### src/rtl/lpif_tx_arbiter.sv
// LPIF transmit scheduler: packet-level TLP/DLLP arbitration into a single
// output register, with start/end lane markers, link gating and stall handshake.
module lpif_tx_arbiter #(
   parameter logic [3:0]  ACTIVE_ENC   = 4'h1,
   parameter int unsigned MAX_DLLP_RUN = 4
) (
   input  logic        Clk,
   input  logic        reset,
   input  logic        tlp_valid,
   input  logic [63:0] tlp_data,
   input  logic [7:0]  tlp_bvalid,
   input  logic        tlp_sop,
   input  logic        tlp_eop,
   output logic        tlp_ready,
   input  logic        dllp_valid,
   input  logic [63:0] dllp_data,
   input  logic [7:0]  dllp_bvalid,
   input  logic        dllp_sop,
   input  logic        dllp_eop,
   output logic        dllp_ready,
   input  logic        link_up,
   input  logic [3:0]  state_sts,
   input  logic        trdy,
   input  logic        stall_req,
   output logic [63:0] Data,
   output logic [7:0]  Valid,
   output logic        Irdy,
   output logic [8:0]  tlp_start,
   output logic [8:0]  tlp_end,
   output logic [8:0]  dllp_start,
   output logic [8:0]  dllp_end,
   output logic        stall_ack
);

   localparam logic [2:0] S_IDLE  = 3'd0;
   localparam logic [2:0] S_TLP   = 3'd1;
   localparam logic [2:0] S_DLLP  = 3'd2;
   localparam logic [2:0] S_FLUSH = 3'd3;
   localparam logic [2:0] S_STALL = 3'd4;

   logic [2:0]  state;
   logic [3:0]  cnt;
   logic        flush_tlp;
   logic        tx_ok, free, tlp_req, dllp_req, starve;
   logic        tlp_fire, dllp_fire, load, is_tlp;
   logic [63:0] src_data;
   logic [7:0]  src_bv;
   logic        src_sop, src_eop;
   logic [2:0]  hi_lane;
   logic [8:0]  start_mark, end_mark;

   assign tx_ok    = link_up && (state_sts == ACTIVE_ENC);
   assign free     = !Irdy || trdy;
   assign tlp_req  = tlp_valid && tlp_sop;
   assign dllp_req = dllp_valid && dllp_sop;
   assign starve   = tlp_req && (cnt >= 4'(MAX_DLLP_RUN));

   // Beats are only forwarded while tx_ok holds; once it drops the rest of
   // the packet is drained through FLUSH without touching the output register.
   assign tlp_ready  = ((state == S_TLP)  && tx_ok && free) || ((state == S_FLUSH) &&  flush_tlp);
   assign dllp_ready = ((state == S_DLLP) && tx_ok && free) || ((state == S_FLUSH) && !flush_tlp);
   assign tlp_fire   = tlp_valid  && tlp_ready;
   assign dllp_fire  = dllp_valid && dllp_ready;
   assign load       = ((state == S_TLP) && tlp_fire) || ((state == S_DLLP) && dllp_fire);

   assign is_tlp   = (state == S_TLP);
   assign src_data = is_tlp ? tlp_data   : dllp_data;
   assign src_bv   = is_tlp ? tlp_bvalid : dllp_bvalid;
   assign src_sop  = is_tlp ? tlp_sop    : dllp_sop;
   assign src_eop  = is_tlp ? tlp_eop    : dllp_eop;

   always_comb begin
      hi_lane = '0;
      for (int i = 0; i < 8; i++)
         if (src_bv[i]) hi_lane = 3'(i);
   end

   assign start_mark = src_sop ? 9'h001 : 9'h000;
   assign end_mark   = src_eop ? (9'h001 << hi_lane) : 9'h000;

   always_ff @(posedge Clk) begin
      if (!reset) begin
         state      <= S_IDLE;
         cnt        <= '0;
         flush_tlp  <= 1'b0;
         Data       <= '0;
         Valid      <= '0;
         Irdy       <= 1'b0;
         tlp_start  <= '0;
         tlp_end    <= '0;
         dllp_start <= '0;
         dllp_end   <= '0;
         stall_ack  <= 1'b0;
      end else begin
         if (load) begin
            Data       <= src_data;
            Valid      <= src_bv;
            Irdy       <= 1'b1;
            tlp_start  <= is_tlp ? start_mark : 9'h000;
            tlp_end    <= is_tlp ? end_mark   : 9'h000;
            dllp_start <= is_tlp ? 9'h000 : start_mark;
            dllp_end   <= is_tlp ? 9'h000 : end_mark;
         end else if (Irdy && trdy) begin
            Data       <= '0;
            Valid      <= '0;
            Irdy       <= 1'b0;
            tlp_start  <= '0;
            tlp_end    <= '0;
            dllp_start <= '0;
            dllp_end   <= '0;
         end

         // Acknowledge only after the last beat has left the register.
         stall_ack <= (state == S_STALL) && stall_req && !Irdy;

         case (state)
            S_IDLE: begin
               if (stall_req)
                  state <= S_STALL;
               else if (tx_ok) begin
                  if (dllp_req && !starve) begin
                     state <= S_DLLP;
                     if (tlp_req && cnt != 4'hF) cnt <= cnt + 4'd1;
                  end else if (tlp_req) begin
                     state <= S_TLP;
                     cnt   <= '0;
                  end
               end
            end
            S_TLP: begin
               if (!tx_ok) begin
                  state     <= S_FLUSH;
                  flush_tlp <= 1'b1;
               end else if (tlp_fire && tlp_eop)
                  state <= S_IDLE;
            end
            S_DLLP: begin
               if (!tx_ok) begin
                  state     <= S_FLUSH;
                  flush_tlp <= 1'b0;
               end else if (dllp_fire && dllp_eop)
                  state <= S_IDLE;
            end
            S_FLUSH: begin
               if ((flush_tlp && tlp_fire && tlp_eop) || (!flush_tlp && dllp_fire && dllp_eop))
                  state <= S_IDLE;
            end
            S_STALL: begin
               if (!stall_req) state <= S_IDLE;
            end
            default: state <= S_IDLE;
         endcase
      end
   end

endmodule
### config.mk
export PLATFORM = ihp-sg13g2
export DESIGN_NAME = lpif_tx_arbiter
export DESIGN_NICKNAME = d
export VERILOG_FILES = /design/src/rtl/lpif_tx_arbiter.sv
export SDC_FILE = /design/constraint.sdc
export NUM_CORES = 1
export LEC_CHECK = 0
export BUFFER_PORTS_ARGS = -buffer_cell sg13g2_buf_2
export CORE_UTILIZATION = 48
export DETAILED_ROUTE_END_ITERATION = 10
export HOLD_SLACK_MARGIN = 0.08
export PLACE_DENSITY_LB_ADDON = 0.25
export SYNTH_ARGS = -nofsm -noshare
export SYNTH_HDL_FRONTEND = slang
export SYNTH_SLANG_ARGS = --single-unit
### constraint.sdc
create_clock -name Clk -period 1.7 [get_ports Clk]
set_input_delay 0.085 -clock Clk [delete_from_list [all_inputs] [get_ports Clk]]
set_output_delay 0.085 -clock Clk [all_outputs]
set_load 0.05 [all_outputs]
### ihp-sg13g2_excerpts/config.mk
# Some lines of ihp-sg13g2/config.mk
# A value set with ?= is a default, which the design's own settings replace.
export DONT_USE_CELLS += \
sg13g2_lgcp_1 \
sg13g2_sighold \
sg13g2_slgcp_1 \
sg13g2_dfrbp_2
export IO_PLACER_V ?= Metal2
export IO_PLACER_H ?= Metal3
export CORE_MARGIN ?= 17.5
export PLACE_DENSITY ?= 0.65
export MIN_ROUTING_LAYER    ?= Metal2
export MAX_ROUTING_LAYER    ?= Metal5
### ihp-sg13g2_excerpts/tech.lef
# Some lines of ihp-sg13g2/lef/sg13g2_tech.lef
LAYER Metal1
  TYPE ROUTING ;
  DIRECTION HORIZONTAL ;
  PITCH 0.42 ;
  WIDTH 0.16 ;
END Metal1
LAYER Metal2
  TYPE ROUTING ;
  DIRECTION VERTICAL ;
  PITCH 0.48 ;
  WIDTH 0.20 ;
END Metal2
LAYER Metal3
  TYPE ROUTING ;
  DIRECTION HORIZONTAL ;
  PITCH 0.42 ;
  WIDTH 0.20 ;
END Metal3
LAYER Metal4
  TYPE ROUTING ;
  DIRECTION VERTICAL ;
  PITCH 0.48 ;
  WIDTH 0.20 ;
END Metal4
LAYER Metal5
  TYPE ROUTING ;
  DIRECTION HORIZONTAL ;
  PITCH 0.42 ;
  WIDTH 0.20 ;
END Metal5
# Some lines of ihp-sg13g2/lef/sg13g2_stdcell.lef
SITE CoreSite
  CLASS CORE ;
  SIZE 0.48 BY 3.78 ;
END CoreSite
### ihp-sg13g2_excerpts/setRC.tcl
# Some lines of ihp-sg13g2/setRC.tcl
# Resistance in kohm and capacitance in pF, per um of wire. Final timing uses extracted values instead.
set_layer_rc -layer Metal2 -resistance 2.53519E-03 -capacitance 1.69121E-04
set_layer_rc -layer Metal3 -resistance 1.54329E-03 -capacitance 1.82832E-04
set_layer_rc -layer Metal4 -resistance 6.31424E-04 -capacitance 1.66454E-04
set_layer_rc -layer Metal5 -resistance 6.84051E-04 -capacitance 8.57431E-05
set_wire_rc -signal -resistance 2.07259E-03 -capacitance 1.73072E-04
set_wire_rc -clock -resistance 2.48603E-03 -capacitance 1.44812E-04
### ihp-sg13g2_excerpts/cells.lib
/* Parts of the Liberty data used for synthesis and timing (excerpt, values as in the source).
   Cells: for some kinds of gate, the type with the most instances after synthesis of the first run.
   It also covers part of the worst setup path after layout of the first run. Delay tables are given
   for some arcs of that path. The other tables are samples, cut to their first index points.
   Everything else is left out. */
/* ihp-sg13g2/lib/sg13g2_stdcell_typ_1p20V_25C.lib */
library (sg13g2_stdcell_typ_1p20V_25C) {
  delay_model : table_lookup;
  capacitive_load_unit (1,pf);
  leakage_power_unit : "1pW";
  time_unit : "1ns";
  voltage_unit : "1V";
  nom_temperature : 25;
  nom_voltage : 1.2;
  operating_conditions (sg13g2_stdcell_typ_1p20V_25C) {
    process : 1;
    temperature : 25;
    voltage : 1.2;
  }
  lu_table_template (TIMING_DELAY_7x7ds1) {
    variable_1 : input_net_transition;
    variable_2 : total_output_net_capacitance;
  }
  power_lut_template (passive_POWER_7x1ds1) {
    variable_1 : input_transition_time;
  }
  cell (sg13g2_a21oi_1) {
    area : 9.072;
    cell_leakage_power : 114.477;
    pin (Y) {
      direction : "output";
      function : "!((A1*A2)+B1)";
      max_capacitance : 0.3;
    }
    pin (A1) {
      direction : "input";
      capacitance : 0.00301392;
    }
    pin (A2) {
      direction : "input";
      capacitance : 0.00304949;
    }
    pin (B1) {
      direction : "input";
      capacitance : 0.00287829;
    }
  }
  cell (sg13g2_buf_1) {
    area : 7.2576;
    cell_leakage_power : 110.317;
    pin (X) {
      direction : "output";
      function : "A";
      max_capacitance : 0.3;
    }
    pin (A) {
      direction : "input";
      capacitance : 0.00226339;
    }
  }
  cell (sg13g2_dfrbpq_1) {
    area : 48.9888;
    cell_leakage_power : 510.516;
    pin (Q) {
      direction : "output";
      function : "IQ";
      max_capacitance : 0.3;
      timing () {
        related_pin : "CLK";
        timing_sense : non_unate;
        timing_type : rising_edge;
        cell_fall (TIMING_DELAY_7x7ds1) {
          index_1 ("0.0186, 0.0966, 0.174, 0.3294, 0.6408, 1.263, 2.5074");
          index_2 ("0.001, 0.0234, 0.039, 0.0648, 0.108, 0.18, 0.3");
          values ( \
            "0.154285, 0.209118, 0.243731, 0.300859, 0.396453, 0.555453, 0.820278", \
            "0.191894, 0.246853, 0.281603, 0.338701, 0.434144, 0.593605, 0.857955", \
            "0.217177, 0.272107, 0.306819, 0.363899, 0.459339, 0.618299, 0.883161", \
            "0.253708, 0.308658, 0.343414, 0.400468, 0.495945, 0.654813, 0.919667", \
            "0.304544, 0.359502, 0.394272, 0.451322, 0.546755, 0.705678, 0.97054", \
            "0.373717, 0.428682, 0.463415, 0.520528, 0.615938, 0.774976, 1.03977", \
            "0.460282, 0.51517, 0.549932, 0.607023, 0.702482, 0.861511, 1.12629" \
          );
        }
      }
    }
    pin (CLK) {
      direction : "input";
      capacitance : 0.00276968;
      internal_power () {
        rise_power (passive_POWER_7x1ds1) {
          index_1 ("0.0186, 0.0966, 0.174");
          values ( \
            "0.0110468, 0.0106605, 0.0106869" \
          );
        }
      }
    }
    pin (D) {
      direction : "input";
      capacitance : 0.00141962;
    }
    pin (RESET_B) {
      direction : "input";
      capacitance : 0.00508666;
    }
    ff (IQ,IQN) {
      clear : "RESET_B'";
      clocked_on : "CLK";
      next_state : "D";
    }
  }
  cell (sg13g2_nand2_1) {
    area : 7.2576;
    cell_leakage_power : 81.2456;
    pin (Y) {
      direction : "output";
      function : "!(A*B)";
      max_capacitance : 0.3;
    }
    pin (A) {
      direction : "input";
      capacitance : 0.00288593;
    }
    pin (B) {
      direction : "input";
      capacitance : 0.00297812;
    }
  }
  cell (sg13g2_nand2_2) {
    area : 10.8864;
    pin (Y) {
      direction : "output";
      function : "!(A*B)";
      max_capacitance : 0.6;
      timing () {
        related_pin : "B";
        timing_sense : negative_unate;
        timing_type : combinational;
        cell_fall (TIMING_DELAY_7x7ds1) {
          index_1 ("0.0186, 0.0966, 0.174, 0.3294, 0.6408, 1.263, 2.5074");
          index_2 ("0.001, 0.0468, 0.078, 0.1296, 0.216, 0.36, 0.6");
          values ( \
            "0.0335398, 0.133185, 0.199677, 0.309473, 0.493418, 0.799786, 1.31017", \
            "0.0573555, 0.170153, 0.237361, 0.347459, 0.53152, 0.838136, 1.34871", \
            "0.0707263, 0.201703, 0.271956, 0.383336, 0.567648, 0.874229, 1.38559", \
            "0.0874377, 0.253501, 0.332187, 0.450887, 0.638709, 0.946017, 1.45676", \
            "0.109149, 0.33448, 0.431088, 0.567201, 0.771483, 1.08904, 1.60204", \
            "0.141235, 0.454795, 0.580609, 0.752435, 0.993675, 1.34648, 1.8855", \
            "0.190172, 0.620193, 0.797667, 1.02807, 1.33693, 1.76615, 2.37824" \
          );
        }
      }
    }
    pin (A) {
      direction : "input";
      capacitance : 0.00559162;
    }
    pin (B) {
      direction : "input";
      capacitance : 0.00571313;
    }
  }
}
# Use of the excerpt's cells after synthesis of the first run
# synth_cells_by_type
cell_type	count	total_area_um2
dfrbpq_1	100	4898.9
a21oi_1	86	780.2
nand2_1	83	602.4
buf_1	42	304.8
nand2_2	3	32.7
types not in the excerpt (27)	242	2481.2
all cells	556	9100.1

# Slew, load and delay along the final worst setup path of the first run
# Extracted parasitics: loads include the wires, and delays are computed at the effective capacitance, not at the whole load.
# layout_path_start
kind	flip-flop to flip-flop
launch_clock_arrival_ns	0.3370
# layout_path_arcs
cell_type	arc	edge_in_out	input_wire_delay_ns	in_slew_ns	fanout	load_pF	arc_delay_ns	t_out_ns
dfrbpq_1	CLK -> Q	rise -> fall	0.0000	0.0385	2	0.0054	0.1746	0.5116
nor2b_1	B_N -> Y	fall -> fall	0.0000	0.0261	2	0.0110	0.0863	0.5979
nor4_2	A -> Y	fall -> rise	0.0001	0.0462	4	0.0199	0.2336	0.8316
buf_2	A -> X	rise -> rise	0.0002	0.2198	3	0.0158	0.1520	0.9838
nand2_2	B -> Y	rise -> fall	0.0002	0.0494	2	0.0107	0.0650	1.0490
nor2_2	A -> Y	fall -> rise	0.0001	0.0505	2	0.0144	0.0905	1.1396
buf_1	A -> X	rise -> rise	0.0001	0.0835	1	0.0040	0.0864	1.2261
buf_2	A -> X	rise -> rise	0.0000	0.0286	7	0.0503	0.1348	1.3609
buf_1	A -> X	rise -> rise	0.0021	0.1093	7	0.0426	0.2064	1.5693
a22oi_1	B1 -> Y	rise -> fall	0.0004	0.1787	1	0.0138	0.1505	1.7202
a21oi_1	A2 -> Y	fall -> rise	0.0003	0.1163	1	0.0099	0.1430	1.8635
# layout_path_end
arrival_time_ns	1.8636
required_time_ns	1.8964
path_slack_ns	0.0328

==> results of run 1 <==
worst min path at each step:
stage           startpoint     endpoint  slack (ns)
4_1_cts            tlp_eop   tlp_end[0]        0.08
6_report           tlp_eop   tlp_end[0]         0.1
5_1_grt            tlp_eop   tlp_end[0]        0.09
3_5_place_dp         reset   tlp_end[7]        0.28
3_3_place_gp   dllp_end[2]  dllp_end[2]        0.28
2_1_floorplan    stall_req     state[2]        0.18
sequential cells by signal, summed over array words and instances (netlist names):
register	cells
Data	64
Irdy	1
Valid	8
cnt	4
dllp_end	8
dllp_start	1
flush_tlp	1
stall_ack	1
state	3
tlp_end	8
tlp_start	1
cell type report:
type / instances / area (µm²)
multi-input cells: 383 / 3600
repair buffers: 471 / 5270
clock buffers: 17 / 392
tie cells: 118 / 856
clock inverters: 12 / 65.3
inverters: 9 / 49.0
flip-flops and latches: 100 / 4900
fillers: 694 / 3550
synthesized netlist by cell type, drive strengths merged (5+ instances only):
cell    count  area (µm²)
mux2        6         109
inv         9        49.0
nand2b     10         102
nand2      86         635
a21oi      86         780
or2         5        45.4
nor2b       6        54.4
a21o        5        63.5
a22oi      73         792
nor2       24         181
dfrbpq    100        4900
o21ai      25         227
and2        6        54.4
nand3      28         254
nor4        5        65.3
buf        62         561
power groups by stage:
stage	clock network, µW	registers [µW]	logic (µW)
floorplan	0	3300	354
CTS	1360	3250	773
detailed placement	0	3290	571
global route	1450	3250	898
finish	1350	3260	843
global placement	0	3290	558
layer usage:
metal   track usage  vias to the layer above  part of all wire
Metal5      0.00170                        -            0.0078
Metal2        0.390                     3005              0.50
Metal1            -                     3027                 -
Metal4       0.0333                       18              0.12
Metal3        0.204                      514              0.37
per-stage QoR:
step,power [µW],util
4_1_cts,5390,0.804
2_1_floorplan,3650,-
3_5_place_dp,3860,0.650
6_report,5450,0.810
3_3_place_gp,3850,0.650
5_1_grt,5610,0.810
critical path, delay by kind of cell (launching register included):
family | cells | cell delay, ns
buffers and inverters | 4 | 0.58
AND/OR/NAND/NOR | 4 | 0.47
AO/OA/AOI/OAI | 2 | 0.29
flip-flops | 1 | 0.17
timing repair:
item	in CTS	in global routing
hold endpoints to repair	81	2
hold buffers	148	2
gates resized for setup	0	7
endpoints found under the setup margin	0	57
setup buffers	0	10
logic make-up after synthesis:
kind of cell	synth area share
buffers and inverters	0.0670
and+or+nand+nor	0.175
AOI/OAI and AO/OA	0.206
muxes	0.0120
other	0.00160
DFF	0.538
==> out/results.txt, run 1 <==
tap cell count -> 0
commonest non-fill, non-tap cell in the layout -> buf_2
Non-Filler Instances -> 1,110
Sw Share -> 0.197
Post-Syn Area -> 9100 µm²
WL Metal4 -> 4.15 mm
CTS tree -> built
nets -> 1,259
setup_tns -> 0 ns
Boundary Pins -> 271
dpl cells -> 923
Rel. slew slack -> 0.850
Setup WS post-layout -> 0.0328 ns
Final Hold Viols -> 0
P per Cell Area -> 360 nW/µm²
routed len/inst -> 30.6 µm
clock transition at the registers of the reported paths -> 0.04 ns
skew final -> 0.00622 ns
Clock power frac -> 0.248
sequential fraction of the synthesis area -> 0.538
RR Startpoint -> Irdy
CP peak stage delay -> 0.23 ns
max-slew violation count -> 0
DRC Markers -> 0
Setup CP Type -> register to register
# clock sinks -> 100
hold slack final -> 0.0954 ns
DR vias/cell -> 5.91
most frequent cells in the layout -> 266 x buf_2, 148 x dlygate4sd3_1, 100 x dfrbpq_1, 100 x tiehi, 86 x a21oi_1
post-synthesis sequential element count -> 100
Root Buffer -> buf_4
violated checks -> fanout limit
Placement Cell Area -> 12,200 µm²
CP Launch Type -> register
Most used DFF post-synth -> dfrbpq_1
Syn Area/Cell -> 16.4 µm²
Longest Clk Path Bufs -> 2
initial antenna violation count -> 0
fin area -> 15,100 µm²
Vias -> 6,564
gpl congestion -> 0.605
Setup Viol. Count Final -> 0
wire length on Metal2 -> 16.9 mm
worst path arrival time -> 1.86 ns
CTS Buf Count -> 17
Worst EP required -> 1.90 ns
row cnt -> 36
max-fanout violation count -> 1
Tmin final -> 1.67 ns
reg2reg setup slack -> 0.03 ns
Worst Hold Depth -> 5
Critical Path Sink -> Data[35]
Starting Density -> 0.487
combinational group share of total power -> 0.155
Metal3 wire len -> 12.7 mm
total gr overflow -> 0
maxcap violations -> 0
GRT Overall Usage -> 0.151
core area -> 18,700 µm²
Mapped Cells -> 556
DRT antenna net count -> 0
reg2reg path depth -> 10
Hold/Removal Path Class -> input port to register
worst path cell trace -> nor2b_1 -> nor4_2 -> buf_2 -> nand2_2 -> nor2_2 -> buf_1 -> buf_2 -> buf_1 -> a22oi_1 -> a21oi_1
Synth cell types -> 32
r2r endpoint -> Data[35]
Vert. Die Dim -> 173 µm
die extent in x -> 173 µm
crit end category -> register
Internal Power -> 4380 µW
CTS H-tree lvls -> 4
Peak Freq -> 600 MHz
CP max stage cell -> nor4_2
HPWL after DPL -> 21.1 mm
IO Port Bufs -> 252
critical path fanouts, max -> 7
vias in the first global route -> 6,688
first-pass GRT wire length -> 49.2 mm
Tcrit/Tclk final -> 0.981
initial DRC count -> 569
run status -> complete, but fails checks
leakage power -> 0.363 µW
Tightest Pin Transition -> 0.376 ns
# diodes -> 0
Pre-antenna DRT Iters -> 5
final WL -> 34.0 mm
Max VDD drop -> 7.45 mV
Setup WS pre-CTS -> 0.0644 ns
worst setup path startpoint -> Irdy
synth warn -> 1
proportion of layout cells with a drive suffix above 1 -> 0.268
largest net degree at the start of global routing -> 17
Sequential Power Share -> 0.598
area grow syn2layout -> 66.2%
Worst-Skew Late Latency -> 0.34 ns
total die area -> 29,800 µm²
net switching power -> 1070 µW
(Power assumes the default switching activity.)
==> run 2, diff against run 1 <==
--- a/config.mk
+++ b/config.mk
@@ -9,7 +9,9 @@
 export CORE_UTILIZATION = 48
 export DETAILED_ROUTE_END_ITERATION = 10
 export HOLD_SLACK_MARGIN = 0.08
+export MAX_ROUTING_LAYER = Metal4
 export PLACE_DENSITY_LB_ADDON = 0.25
+export RECOVER_POWER = 25
 export SYNTH_ARGS = -nofsm -noshare
 export SYNTH_HDL_FRONTEND = slang
 export SYNTH_SLANG_ARGS = --single-unit
==> run 2 against run 1 <==
Compared with the run above:
- the run still ends with fanout limit unresolved
- maximum frequency shrank 0.64%
- sequential cell count is the same
- non-clock buffer count is the same
- die area is the same
- setup slack lost 0.011 ns
- critical path type unchanged
==> out/results.txt, run 2 (synthesis gave the netlist of run 1 again) <==
crit end category -> register
Rel. slew slack -> 0.850 (about the same)
DRT antenna net count -> 0 (unchanged)
CTS H-tree lvls -> 4 (unchanged)
Tmin final -> 1.68 ns (+0.0108 ns)
Vert. Die Dim -> 173 µm (unchanged)
Hold/Removal Path Class -> input port to register
GR Layer Usage Metal4 -> 0.0309 (-0.00246)
skew final -> 0.00374 ns (-0.00247 ns)
run status -> complete, but fails checks
Largest register FFs -> 64 (unchanged)
Top Usage Layer GRT -> Metal2
Root Buffer -> buf_4
maxcap violations -> 0 (unchanged)
Tcrit/Tclk final -> 0.987 (+0.00633)
gpl congestion -> 0.764 (+26%)
final WL -> 34.0 mm (about the same)
wire length on Metal2 -> 16.9 mm (+0.34%)
Metal3 wire len -> 12.9 mm (+1.9%)
Setup Viol. Count Final -> 0 (unchanged)
vias in the first global route -> 6,719 (+0.46%)
largest net degree at the start of global routing -> 17 (unchanged)
Boundary Pins -> 271 (unchanged)
IO Port Bufs -> 252 (unchanged)
commonest non-fill, non-tap cell in the layout -> buf_2
most frequent cells in the layout -> 221 x buf_2, 148 x dlygate4sd3_1, 100 x dfrbpq_1, 100 x tiehi, 100 x buf_1
worst path arrival time -> 1.89 ns (+0.03 ns)
P per Cell Area -> 362 nW/µm² (+0.41%)
grt Metal3 use -> 0.206 (+0.00227)
first-pass GRT wire length -> 49.6 mm (+0.76%)
setup_tns -> 0 ns (unchanged)
Pre-antenna DRT Iters -> 5 (unchanged)
row cnt -> 36 (unchanged)
max-slew violation count -> 0 (unchanged)
total gr overflow -> 0 (unchanged)
Max VDD drop -> 4.93 mV (-34%)
WL Metal4 -> 4.14 mm (-0.27%)
Vias -> 6,599 (+0.53%)
worst setup path startpoint -> Irdy
area grow syn2layout -> 65.3%
reg2reg path depth -> 10 (unchanged)
initial DRC count -> 578 (+1.6%)
# clock sinks -> 100 (unchanged)
Critical Path Sink -> Data[58]
grt Metal2 use -> 0.392 (+0.00200)
critical path fanouts, max -> 6 (-1)
tap cell count -> 0 (unchanged)
leakage power -> 0.362 µW (-0.33%)
proportion of layout cells with a drive suffix above 1 -> 0.227 (-0.0405)
GRT Overall Usage -> 0.209 (+0.0582)
CP Launch Type -> register
final core utilization -> 0.805 (-0.00437)
DR vias/cell -> 5.95 (+0.53%)
# diodes -> 0 (unchanged)
HPWL after DPL -> 21.1 mm (unchanged)
total die area -> 29,800 µm² (unchanged)
Starting Density -> 0.487 (unchanged)
r2r endpoint -> Data[58]
routed len/inst -> 30.6 µm (about the same)
violated checks -> fanout limit
clock transition at the registers of the reported paths -> 0.04 ns (about the same)
hold slack final -> 0.0929 ns (-0.00257 ns)
Most flops, register -> Data
RR Startpoint -> Irdy
Final Hold Viols -> 0 (unchanged)
nets -> 1,259 (unchanged)
core area -> 18,700 µm² (unchanged)
DRC Markers -> 0 (unchanged)
max-fanout violation count -> 1 (unchanged)
Tightest Pin Transition -> 0.375 ns (-0.000782 ns)
Setup CP Type -> register to register
CTS Buf Count -> 17 (unchanged)
Longest Clk Path Bufs -> 2 (unchanged)
die extent in x -> 173 µm (unchanged)
Worst-Skew Late Latency -> 0.34 ns (about the same)
reg2reg setup slack -> 0.02 ns (about the same)
initial antenna violation count -> 0 (unchanged)
fill count -> 713 (+2.7%)
Peak Freq -> 596 MHz (-0.64%)
CTS tree -> built
Worst EP required -> 1.91 ns (about the same)
## run 2: how the worst min path moves through the flow
stage / endpoint / depth (start not counted) / from / slack, ns
global route: tlp_end[0] / 5 / tlp_eop / 0.09
CTS: tlp_end[0] / 5 / tlp_eop / 0.08
floorplan: state[2] / 1 / stall_req / 0.18
finish: tlp_end[0] / 5 / tlp_eop / 0.09
detailed placement: tlp_end[7] / 2 / reset / 0.28
global placement: dllp_end[2] / 2 / dllp_end[2] / 0.28
## run 2: timing repair
| item | in CTS | in global routing |
|---|---|---|
| hold buffers | 148 | 2 |
| endpoints found under the setup margin | 0 | 59 |
| setup buffers | 0 | 10 |
| hold endpoints to repair | 81 | 2 |
| gates resized for setup | 0 | 8 |
## run 2: critical path, cell delays in order (launching register included)
cell	delay (ns)
dfrbpq_1	0.17
nor2b_1	0.09
nor4_2	0.24
buf_2	0.15
nand2_2	0.07
nor2_2	0.09
buf_8	0.10
buf_2	0.11
a22oi_1	0.06
dlygate4sd3_1	0.39
a21oi_1	0.08
## run 2: metal layers
layer,vias to the layer above,part of all wire
Metal1,3024,-
Metal2,3052,0.50
Metal3,523,0.38
Metal4,0,0.12
Metal5,-,0
## run 2: cell type report
| type | instances | area (µm²) | share of cell area |
|---|---|---|---|
| clock buffers | 17 | 392 | 0.0260 |
| clock inverters | 12 | 65.3 | 0.00434 |
| inverters | 9 | 49.0 | 0.00326 |
| multi-input cells | 383 | 3600 | 0.239 |
| flip-flops and latches | 100 | 4900 | 0.326 |
| tie cells | 118 | 856 | 0.0569 |
| repair buffers | 471 | 5190 | 0.345 |
## run 2: through the flow
stage                     cells  instance area, µm²  setup slack (ns)  power (µW)
final                      1110               15000            0.0220        5440
after global routing       1110               15000           -0.0466        5600
after CTS                  1100               15000            0.0193        5390
after detailed placement    923               12200            0.0644        3860
after global placement      923               12200             0.129        3850
after floorplan             672                9940             0.313        3650
## run 2: report_power, final
part           switching [µW]  internal (µW)
sequential               24.5           3230
combinational             430            413
clock                     611            732
==> run 3, diff against run 2 <==
--- a/config.mk
+++ b/config.mk
@@ -6,6 +6,7 @@
 export NUM_CORES = 1
 export LEC_CHECK = 0
 export BUFFER_PORTS_ARGS = -buffer_cell sg13g2_buf_2
+export CORE_MARGIN = 22
 export CORE_UTILIZATION = 48
 export DETAILED_ROUTE_END_ITERATION = 10
 export HOLD_SLACK_MARGIN = 0.08
==> run 3 against run 2 <==
Compared with the run above:
- the flow still finishes with violations (fanout limit)
- power grew 0.33%
- combinational power up 1%
- setup slack better by 0.057 ns
- sequential cell count unchanged
- largest cell class unchanged
- highest routed layer unchanged
==> out/results.txt, run 3 (synthesis gave the netlist of run 1 again) <==
Longest Clk Path Bufs -> 2 (unchanged)
skew final -> 0.00570 ns (+0.00195 ns)
commonest non-fill, non-tap cell in the layout -> buf_2
Hold/Removal Path Class -> input port to register
setup_tns -> 0 ns (unchanged)
Tmin final -> 1.62 ns (-0.0570 ns)
Non-Filler Instances -> 1,109 (-0.090%)
Max VDD drop -> 6.82 mV (+38%)
Worst EP required -> 1.91 ns (about the same)
Boundary Pins -> 271 (unchanged)
leakage power -> 0.362 µW (+0.11%)
maxcap violations -> 0 (unchanged)
worst path cell trace -> nor2b_1 -> nor4_2 -> nand2_2 -> nor2_2 -> buf_8 -> buf_1 -> buf_2 -> a22oi_1 -> a21oi_1
CP peak stage delay -> 0.23 ns (-0.16 ns)
# diodes -> 0 (unchanged)
tap cell count -> 0 (unchanged)
nets -> 1,258 (-0.079%)
proportion of layout cells with a drive suffix above 1 -> 0.219 (-0.00791)
Worst Hold Depth -> 4 (-1)
CTS Buf Count -> 17 (unchanged)
area grow syn2layout -> 65.4% (about the same)
Root Buffer -> buf_4
critical path fanouts, max -> 8 (+2)
Tcrit/Tclk final -> 0.954 (-0.0335)
reg2reg path depth -> 9 (-1)
initial DRC count -> 494 (-15%)
final core utilization -> 0.806 (about the same)
Vias -> 6,651 (+0.79%)
total gr overflow -> 0 (unchanged)
run status -> complete, but fails checks
Final Hold Viols -> 0 (unchanged)
DRC Markers -> 0 (unchanged)
r2r endpoint -> Data[46]
Worst-Skew Late Latency -> 0.34 ns (about the same)
Vert. Die Dim -> 182 µm (+5.2%)
violated checks -> fanout limit
P per Cell Area -> 363 nW/µm² (+0.25%)
CP Launch Type -> register
HPWL after DPL -> 22.4 mm (+6.1%)
dpl cells -> 928 (+0.54%)
Rel. slew slack -> 0.846 (-0.00457)
wire length on Metal2 -> 16.8 mm (-0.80%)
Hold Path End -> Valid[5]
max-slew violation count -> 0 (unchanged)
CTS tree -> built
Peak Freq -> 617 MHz (+3.5%)
routed len/inst -> 31.1 µm (+1.6%)
Largest register FFs -> 64 (unchanged)
RR Startpoint -> Irdy
row cnt -> 36 (unchanged)
hold_sp -> dllp_bvalid[5]
Setup CP Type -> register to register
die extent in x -> 182 µm (+5.2%)
IO Port Bufs -> 252 (unchanged)
CTS H-tree lvls -> 4 (unchanged)
# clock sinks -> 100 (unchanged)
DR vias/cell -> 6.00 (+0.88%)
Starting Density -> 0.487 (unchanged)
first-pass GRT wire length -> 50.6 mm (+2.2%)
Metal3 wire len -> 13.7 mm (+6.0%)
Tightest Pin Transition -> 0.386 ns (+0.0115 ns)
largest net degree at the start of global routing -> 17 (unchanged)
vias in the first global route -> 6,587 (-2.0%)
core area -> 18,700 µm² (unchanged)
max-fanout violation count -> 1 (unchanged)
final WL -> 34.5 mm (+1.5%)
worst path arrival time -> 1.83 ns (-0.06 ns)
WL Metal4 -> 3.99 mm (-3.5%)
Pre-antenna DRT Iters -> 5 (unchanged)
hold slack final -> 0.101 ns (+0.00816 ns)
crit end category -> register
clock transition at the registers of the reported paths -> 0.04 ns (about the same)
CP max stage cell -> dfrbpq_1
most frequent cells in the layout -> 211 x buf_2, 148 x dlygate4sd3_1, 105 x buf_1, 100 x dfrbpq_1, 100 x tiehi
DRT antenna net count -> 0 (unchanged)
Setup Viol. Count Final -> 0 (unchanged)
gpl congestion -> 0.785 (+2.8%)
Most flops, register -> Data
initial antenna violation count -> 0 (unchanged)
GRT Overall Usage -> 0.193 (-0.0164)
unrepaired setup endpoints after global routing -> no
total die area -> 33,000 µm² (+11%)
reg2reg setup slack -> 0.08 ns (+0.06 ns)
run 3: report_power, final:
group          total [µW]  internal [µW]  switching, µW
clock                1350            732            615
combinational         853            430            423
sequential           3260           3230           28.0
run 3: how the worst max path moves through the flow:
| stage | end | slack (ns) | cells after the start | start |
|---|---|---|---|---|
| 3_3_place_gp | Data[34] | 0.21 | 7 | state[2] |
| 5_1_grt | Data[34] | 0.0007 | 7 | state[2] |
| 3_5_place_dp | Data[37] | 0.15 | 7 | state[2] |
| 2_1_floorplan | dllp_end[2] | 0.31 | 8 | Irdy |
| 4_1_cts | Valid[2] | 0.09 | 7 | state[0] |
| 6_report | Data[46] | 0.08 | 9 | Irdy |
run 3: what timing repair did:
item / 4_1_cts / 5_1_grt
endpoints found under the hold margin: 84 / 0
resized for setup: 0 / 3
setup buffers: 0 / 4
setup endpoints to repair: 0 / 20
hold buffers: 148 / 0
run 3: through the flow:
step | setup slack (ns) | power [µW] | cell area [µm²]
after floorplan | 0.313 | 3650 | 9940
after global placement | 0.210 | 3850 | 12200
after detailed placement | 0.154 | 3860 | 12200
after CTS | 0.0904 | 5420 | 15100
after global routing | 0.000705 | 5620 | 15100
final | 0.0790 | 5460 | 15100
run 3: cell type report:
| cell class | count | area, µm² |
|---|---|---|
| clock buffer | 17 | 392 |
| clock inverter | 12 | 65.3 |
| timing repair buffer | 470 | 5220 |
| tie | 118 | 856 |
| inverter | 9 | 49.0 |
| multi-input combinational | 383 | 3580 |
| fill | 707 | 3620 |
| sequential | 100 | 4900 |
run 3: routing by layer:
layer,part of all wire,GRT usage
Metal5,0,-
Metal4,0.12,0.0302
Metal3,0.40,0.193
Metal2,0.49,0.356
run 3: critical path: cells and delay by family (launching register included):
family / cells / cell delay [ns]
DFF: 1 / 0.23
buffers and inverters: 3 / 0.48
AOI/OAI and AO/OA: 2 / 0.22
and+or+nand+nor: 4 / 0.56
